File: src/rtl/wb_port_arbiter.sv
// Shares the register-file write port between the WB stage and a small in-order
// FIFO of MDU results; the pipeline wins unless the FIFO head has starved too long.
module wb_port_arbiter #(
    parameter int XLEN         = 32,
    parameter int DEPTH        = 2,
    parameter int STARVE_LIMIT = 4
) (
    input  logic                       clk,
    input  logic                       rst_n,
    input  logic                       wb_regwrite_i,
    input  logic [4:0]                 wb_rd_i,
    input  logic [XLEN-1:0]            wb_result_i,
    output logic                       wb_stall_o,
    input  logic                       mdu_valid_i,
    input  logic [4:0]                 mdu_rd_i,
    input  logic [XLEN-1:0]            mdu_result_i,
    output logic                       mdu_ready_o,
    output logic                       rf_we_o,
    output logic [4:0]                 rf_rd_o,
    output logic [XLEN-1:0]            rf_wd_o,
    output logic                       rf_src_o,
    output logic [31:0]                pending_mask_o,
    output logic [$clog2(DEPTH):0]     fifo_count_o
);
    localparam int PW = $clog2(DEPTH);
    localparam int CW = PW + 1;
    localparam int SW = (STARVE_LIMIT < 1) ? 1 : $clog2(STARVE_LIMIT + 1);
    localparam logic [SW-1:0] STARVE_MAX = SW'(STARVE_LIMIT);

    logic [4:0]      rd_mem_q   [DEPTH];
    logic [4:0]      rd_mem_d   [DEPTH];
    logic [XLEN-1:0] data_mem_q [DEPTH];
    logic [XLEN-1:0] data_mem_d [DEPTH];
    logic [PW-1:0]   rd_ptr_q, rd_ptr_d;
    logic [PW-1:0]   wr_ptr_q, wr_ptr_d;
    logic [CW-1:0]   count_q, count_d;
    logic [SW-1:0]   starve_q, starve_d;

    logic            pipe_req;
    logic            fifo_req;
    logic            grant_fifo;
    logic            grant_pipe;
    logic            push_en;
    logic [31:0]     pending_mask;

    // Outputs are gated by rst_n so the port is quiet for the whole reset window.
    always_comb begin
        pipe_req   = wb_regwrite_i && (wb_rd_i != 5'd0);
        fifo_req   = (count_q != '0);
        grant_fifo = rst_n && fifo_req && (!pipe_req || (starve_q >= STARVE_MAX));
        grant_pipe = rst_n && pipe_req && !grant_fifo;

        mdu_ready_o = rst_n && (count_q < CW'(DEPTH));
        push_en     = mdu_valid_i && mdu_ready_o && (mdu_rd_i != 5'd0);
        wb_stall_o  = pipe_req && grant_fifo;

        rf_we_o  = 1'b0;
        rf_rd_o  = 5'd0;
        rf_wd_o  = '0;
        rf_src_o = 1'b0;
        if (grant_fifo) begin
            rf_we_o  = 1'b1;
            rf_rd_o  = rd_mem_q[rd_ptr_q];
            rf_wd_o  = data_mem_q[rd_ptr_q];
            rf_src_o = 1'b1;
        end else if (grant_pipe) begin
            rf_we_o  = 1'b1;
            rf_rd_o  = wb_rd_i;
            rf_wd_o  = wb_result_i;
        end
    end

    always_comb begin
        rd_mem_d   = rd_mem_q;
        data_mem_d = data_mem_q;
        wr_ptr_d   = wr_ptr_q;
        rd_ptr_d   = rd_ptr_q;
        count_d    = count_q;
        starve_d   = starve_q;

        if (push_en) begin
            rd_mem_d[wr_ptr_q]   = mdu_rd_i;
            data_mem_d[wr_ptr_q] = mdu_result_i;
            wr_ptr_d             = wr_ptr_q + PW'(1);
        end
        if (grant_fifo) begin
            rd_ptr_d = rd_ptr_q + PW'(1);
        end
        if (push_en && !grant_fifo) begin
            count_d = count_q + CW'(1);
        end else if (!push_en && grant_fifo) begin
            count_d = count_q - CW'(1);
        end

        // The counter measures consecutive losses of the current head only.
        if (grant_fifo || !fifo_req) begin
            starve_d = '0;
        end else if (grant_pipe && (starve_q < STARVE_MAX)) begin
            starve_d = starve_q + SW'(1);
        end
    end

    always_comb begin
        pending_mask = 32'd0;
        for (int i = 0; i < DEPTH; i++) begin
            logic [PW-1:0] offset;
            offset = PW'(i) - rd_ptr_q;
            if ({1'b0, offset} < count_q) begin
                pending_mask[rd_mem_q[i]] = 1'b1;
            end
        end
        pending_mask[0] = 1'b0;
        pending_mask_o  = pending_mask;
        fifo_count_o    = count_q;
    end

    always_ff @(posedge clk or negedge rst_n) begin
        if (!rst_n) begin
            for (int i = 0; i < DEPTH; i++) begin
                rd_mem_q[i]   <= 5'd0;
                data_mem_q[i] <= '0;
            end
            rd_ptr_q <= '0;
            wr_ptr_q <= '0;
            count_q  <= '0;
            starve_q <= '0;
        end else begin
            rd_mem_q   <= rd_mem_d;
            data_mem_q <= data_mem_d;
            rd_ptr_q   <= rd_ptr_d;
            wr_ptr_q   <= wr_ptr_d;
            count_q    <= count_d;
            starve_q   <= starve_d;
        end
    end
endmodule
File: config.mk
export PLATFORM = ihp-sg13g2
export DESIGN_NAME = wb_port_arbiter
export DESIGN_NICKNAME = d
export VERILOG_FILES = /design/src/rtl/wb_port_arbiter.sv
export SDC_FILE = /design/constraint.sdc
export NUM_CORES = 1
export LEC_CHECK = 0
export ABC_AREA = 1
export ABC_CLOCK_PERIOD_IN_PS = 850
export BUFFER_PORTS_ARGS = -buffer_cell sg13g2_buf_4
export CAP_MARGIN = 15
export CORE_UTILIZATION = 48
export CTS_BUF_LIST = sg13g2_buf_4
export DETAILED_ROUTE_END_ITERATION = 7
export HOLD_SLACK_MARGIN = 0.1
export PLACE_DENSITY_LB_ADDON = 0.15
export SLEW_MARGIN = 0
export SYNTH_ARGS = -nofsm -noshare
export SYNTH_HDL_FRONTEND = slang
export SYNTH_SLANG_ARGS = --single-unit
export TNS_END_PERCENT = 10
File: constraint.sdc
create_clock -name clk -period 0.85 [get_ports clk]
set_input_delay 0.0425 -clock clk [delete_from_list [all_inputs] [get_ports clk]]
set_output_delay 0.0425 -clock clk [all_outputs]
set_load 0.05 [all_outputs]
==> Word level (Yosys, flattened, before mapping) <==
Cells that the tools add are included.
{ "word_totals": {"word_cells": 85, "reg_bits": 81, "output_inout_bits": 75} }
{ "classes": {"n_lt_le_gt_ge": 12, "mux": 29, "bitwise": 3, "reduce_logical": 26, "n_addsub": 7} }
{ "ops": {"columns": ["cell", "n"], "rows": [
  ["32-bit two-way mux", 8],
  ["64-bit bitwise mux", 1],
  ["32-bit demux with 1-bit select", 1],
  ["32-bit bitwise OR", 1],
  ["5-bit two-way mux", 6],
  ["1-bit logical AND", 15],
  ["5-bit by 6-bit less-than comparator with 1-bit output (second input constant)", 2],
  ["10-bit bitwise mux", 1],
  ["1-bit demux with 5-bit select", 2],
  ["5-bit by 1-bit >= comparator with 1-bit output (second input constant)", 2],
  ["5-bit nonzero test", 2],
  ["3-bit two-way mux", 2],
  ["2-bit nonzero test", 3],
  ["5-bit demux with 1-bit select", 1],
  ["1-bit two-way mux", 5],
  ["2-bit >= comparator (second input constant)", 2],
  ["1-bit zero test", 4],
  ["1-bit by 2-bit less-than comparator with 1-bit output", 2],
  ["2-bit two-way mux", 2],
  ["1-bit NOT with 2-bit output", 2],
  ["3-bit by 1-bit adder with 3-bit output (second input constant)", 1],
  ["3-bit >= comparator (second input constant)", 1],
  ["3-bit less-than comparator (second input constant)", 1],
  ["1-bit adder (second input constant)", 2],
  ["other kinds (6)", 8]
]} }

==> Logic depth before layout (Yosys ltp) <==
{ "logic_depth": {"depth_word": 10, "ltp_mapped": 10} }

==> Worst setup path after synthesis <==
Ideal clock, no wire load.
{ "synth_timing": {"path_type": "register to output", "start": "register count_q[1] (netlist: fifo_count_o[1])", "end": "output port rf_wd_o[23]", "arrival_ns": 1.281, "path_stages_with_launch": 8, "n_path_buf": 3, "required_ns": 0.808, "path_slack_ns": -0.474, "path_cell_list": "dfrbpq_1 -> nor2_1 -> inv_1 -> nand3_1 -> buf_8 -> buf_16 -> buf_16 -> o21ai_1"} }
{ "synth_between": {"elab_chain_len": 7} }
{ "synth_lines": {"columns": ["item", "line_no", "text"], "rows": [
  ["start, declared", "36", "logic [CW-1:0] count_q, count_d;"],
  ["start signal, assigned", "132", "count_q <= count_d;"],
  ["2-bit nonzero test (*)", "49", "fifo_req = (count_q != '0);"],
  ["1-bit logical AND (*) (2 in a row)", "50", "grant_fifo = rst_n && fifo_req && (!pipe_req || (starve_q >= STARVE_MAX));"],
  ["1-bit zero test", "51", "grant_pipe = rst_n && pipe_req && !grant_fifo;"],
  ["1-bit logical AND", "51", null],
  ["32-bit two-way mux", "66", "end else if (grant_pipe) begin"],
  ["32-bit two-way mux (*)", "61", "if (grant_fifo) begin"],
  ["end, declared", "20", "output logic [XLEN-1:0] rf_wd_o,"]
]} }
Mark *: on every way between the ends. The rest lies on a longest branch, timed or not.

==> Final worst setup path <==
Same ends and word-level chain as after synthesis.

==> reports/results.ini <==
[layout]
postLayoutCoreUtil_pct = 75.8
multi_input_area_um2 = 3720
ff_latch_area_um2 = 3970
area_delta_synth_final_pct = 51.1
antenna_cells = 0
drive_gt1_share_pct = 29.0
final_nets = 995
fillers = 761

[synthesis]
synthCells = 615
yosys_most_used_dff = dfrbpq_1
synth.most_common_cell = o21ai_1
synthTopCellsByCount = o21ai_1 (149), nand2_1 (125), dfrbpq_1 (81), inv_1 (56), nand3_1 (46)
synth.top_cell.area_share_pct = 46.3
ys_ff_latch = 81
yosysWarnings = 1
yosys.area.top_type = dfrbpq_1
synthDistinctLibCells = 25
seq_area_frac_synth_pct = 46.3
synthTopCellsByArea = dfrbpq_1 (46%), o21ai_1 (16%), nand2_1 (11%)
syn_area_um2 = 8570
postSynthAreaPerCell_um2 = 13.9
synth_fp_nets = 693

[critical_path]
crit_type = flip-flop to output port
start_kind = flip-flop
cp.required_ps = 810
critical_path.cell_chain = nor2_2 > inv_2 > nand3_1 > buf_4 > buf_16 > buf_16 > buf_1 > o21ai_1 > buf_4
worst-path-buf-inv = 6
worst_ep_arrival_time_ps = 1270
path_max_fanout = 7
cp_slowest_cell = dfrbpq_2
critical-path-top-delay-family = buffers and inverters
end_kind = output port
critPathMaxStageDelay_ps = 240

[grt]
first_global_vias = 5267
grtUsageTotal_pct = 10.1
grt_antenna_before_repair = 0
overflow = 0
grt_first_pass_wirelength_um = 33800
grt_max_degree = 17

[floorplanning]
die_y_um = 169
die-area_um2 = 28400
die_x_um = 169
nWellTaps = 0
ios = 153
coreArea_um2 = 17100
rows = 34
start_util_pct = 50.2

[sta]
whs_ps = 160
final_max_slew_viol_count = 0
slew_headroom_pct = 88.4
rsz0062_at_grt = true
setup_ws_ps = -464
fin_crit_ps = 1310
worst_slew_pin_slew_ps = 290
max_freq_mhz = 761
fin_crit_sh_pct = 155
fin_skew_ps = 7.60
finalHoldViolCount = 0
drv_fanout = 1
setup_viol = 148

[route]
dr_total_vias = 5064
wl_per_cell_um = 22.4
wl_um = 20800
dr.pass1.iters = 4
drtIter0Drc = 228
ant_nets = 0
drc = 0
via_per_inst = 5.45

[power]
cellPowerDensity_nw_per_um2 = 1340
ir_drop_mv = 40.4
finalPower_w = 0.0174
power_leakage_nw = 379

[cts]
cts_root_buf = buf_4
clk_latency_ps = 280
htree_levels = 4
cts_tree = built
clock_sinks = 81
clkTransAtPathRegs_ps = 50
cts_buffers = 17
clockBufferDepth = 2

[min_path]
holdCritPathClass = input pin to flip-flop

[place]
dp_hpwl_um = 16300
portBuffers = 151
gp_congestion = 0.531

[flow_run]
max_cap_violations = 0

[status]
violations = max-fanout violations, negative setup slack
status = finished with violations

[where the power goes]
part	switching (W)	internal [W]
clock network	0.000885	0.000782
logic	0.00418	0.00333
registers	0.000689	0.00755
total	0.00576	0.0117
[through the flow]
step                      TNS (ps)  instance area [um2]  setup WS, ps  instances
after floorplan             -43940                 8590          -329        615
after global placement      -22070                11700          -192        853
after global routing        -55460                13000          -579        930
after CTS                   -42760                12900          -474        928
after detailed placement    -39610                11700          -429        855
final                       -41550                13000          -464        930
[kinds of logic (layout without fill, tap and decap cells)]
family	count (synthesis)	in the layout	synth area share (%)
other cells	1	1	0.0846
compound gates	187	187	19.8
xor+xnor	2	2	0.339
buf+inv	105	420	10.6
flops	81	81	46.3
simple gates	239	239	22.9
[path summary, 6_finish.rpt]
check                                     start              end  slack, ps  depth (start not counted)
worst min register to register   data_mem_q[50]   data_mem_q[50]        290                          2
worst max register to register  fifo_count_o[1]   data_mem_q[35]       -210                          8
min in group asynchronous                 rst_n  fifo_count_o[1]        170                          3
worst max-delay path            fifo_count_o[1]      rf_wd_o[23]       -460                          9
worst min-delay path                mdu_valid_i         wr_ptr_q        160                          5
max in group asynchronous                 rst_n    data_mem_q[6]        120                          7
[worst reg2reg max path, delay by kind of cell (launching register included)]
| kind | cells | stage delay [ps] |
|---|---|---|
| AO/OA/AOI/OAI | 1 | 90 |
| AND/OR/NAND/NOR | 4 | 370 |
| buffers and inverters | 3 | 250 |
| flip-flops | 1 | 230 |
[routing by layer]
metal | wire [um] | GRT usage [%] | up-vias
Metal5 | 0 | 0 | -
Metal4 | 504 | 0.0160 | 0
Metal3 | 8620 | 14.7 | 102
Metal2 | 11700 | 27.1 | 2259
Metal1 | - | - | 2703
[cell type report]
cell class / instances / area share (%)
multi-input cells: 428 / 28.7
clock inverters: 15 / 0.630
inverters: 59 / 2.59
clock buffers: 17 / 1.90
flip-flops and latches: 81 / 30.7
tie cells: 1 / 0.0560
repair buffers: 329 / 35.4
[cells in the final DEF, fill, tap and decap left out, types with 21 or more instances in the layout]
cell type	netlist	final
buf_4	19	190
o21ai_1	149	149
nand2_1	125	122
dfrbpq_1	81	78
buf_1	14	70
inv_1	56	68
nand3_1	46	46
a21oi_1	38	37
dlygate4sd3_1	0	37
nor2b_1	33	33
buf_2	10	22
buf_8	1	21
[registers in the layout (all words and copies together), names as in the netlist]
signal	flops
data_mem_q	64
rd_ptr_q	1
wr_ptr_q	1
rd_mem_q	10
starve_q	3
fifo_count_o	2
[repair_timing]
| item | in CTS | in global routing |
|---|---|---|
| endpoints found under the setup margin | 172 | 176 |
| hold buffers | 37 | 0 |
| resized for setup | 34 | 11 |
| hold endpoints to repair | 74 | 0 |
| pin swaps | 19 | 2 |
| setup buffers | 4 | 2 |
No activity file was read; power rests on OpenSTA's default activity.
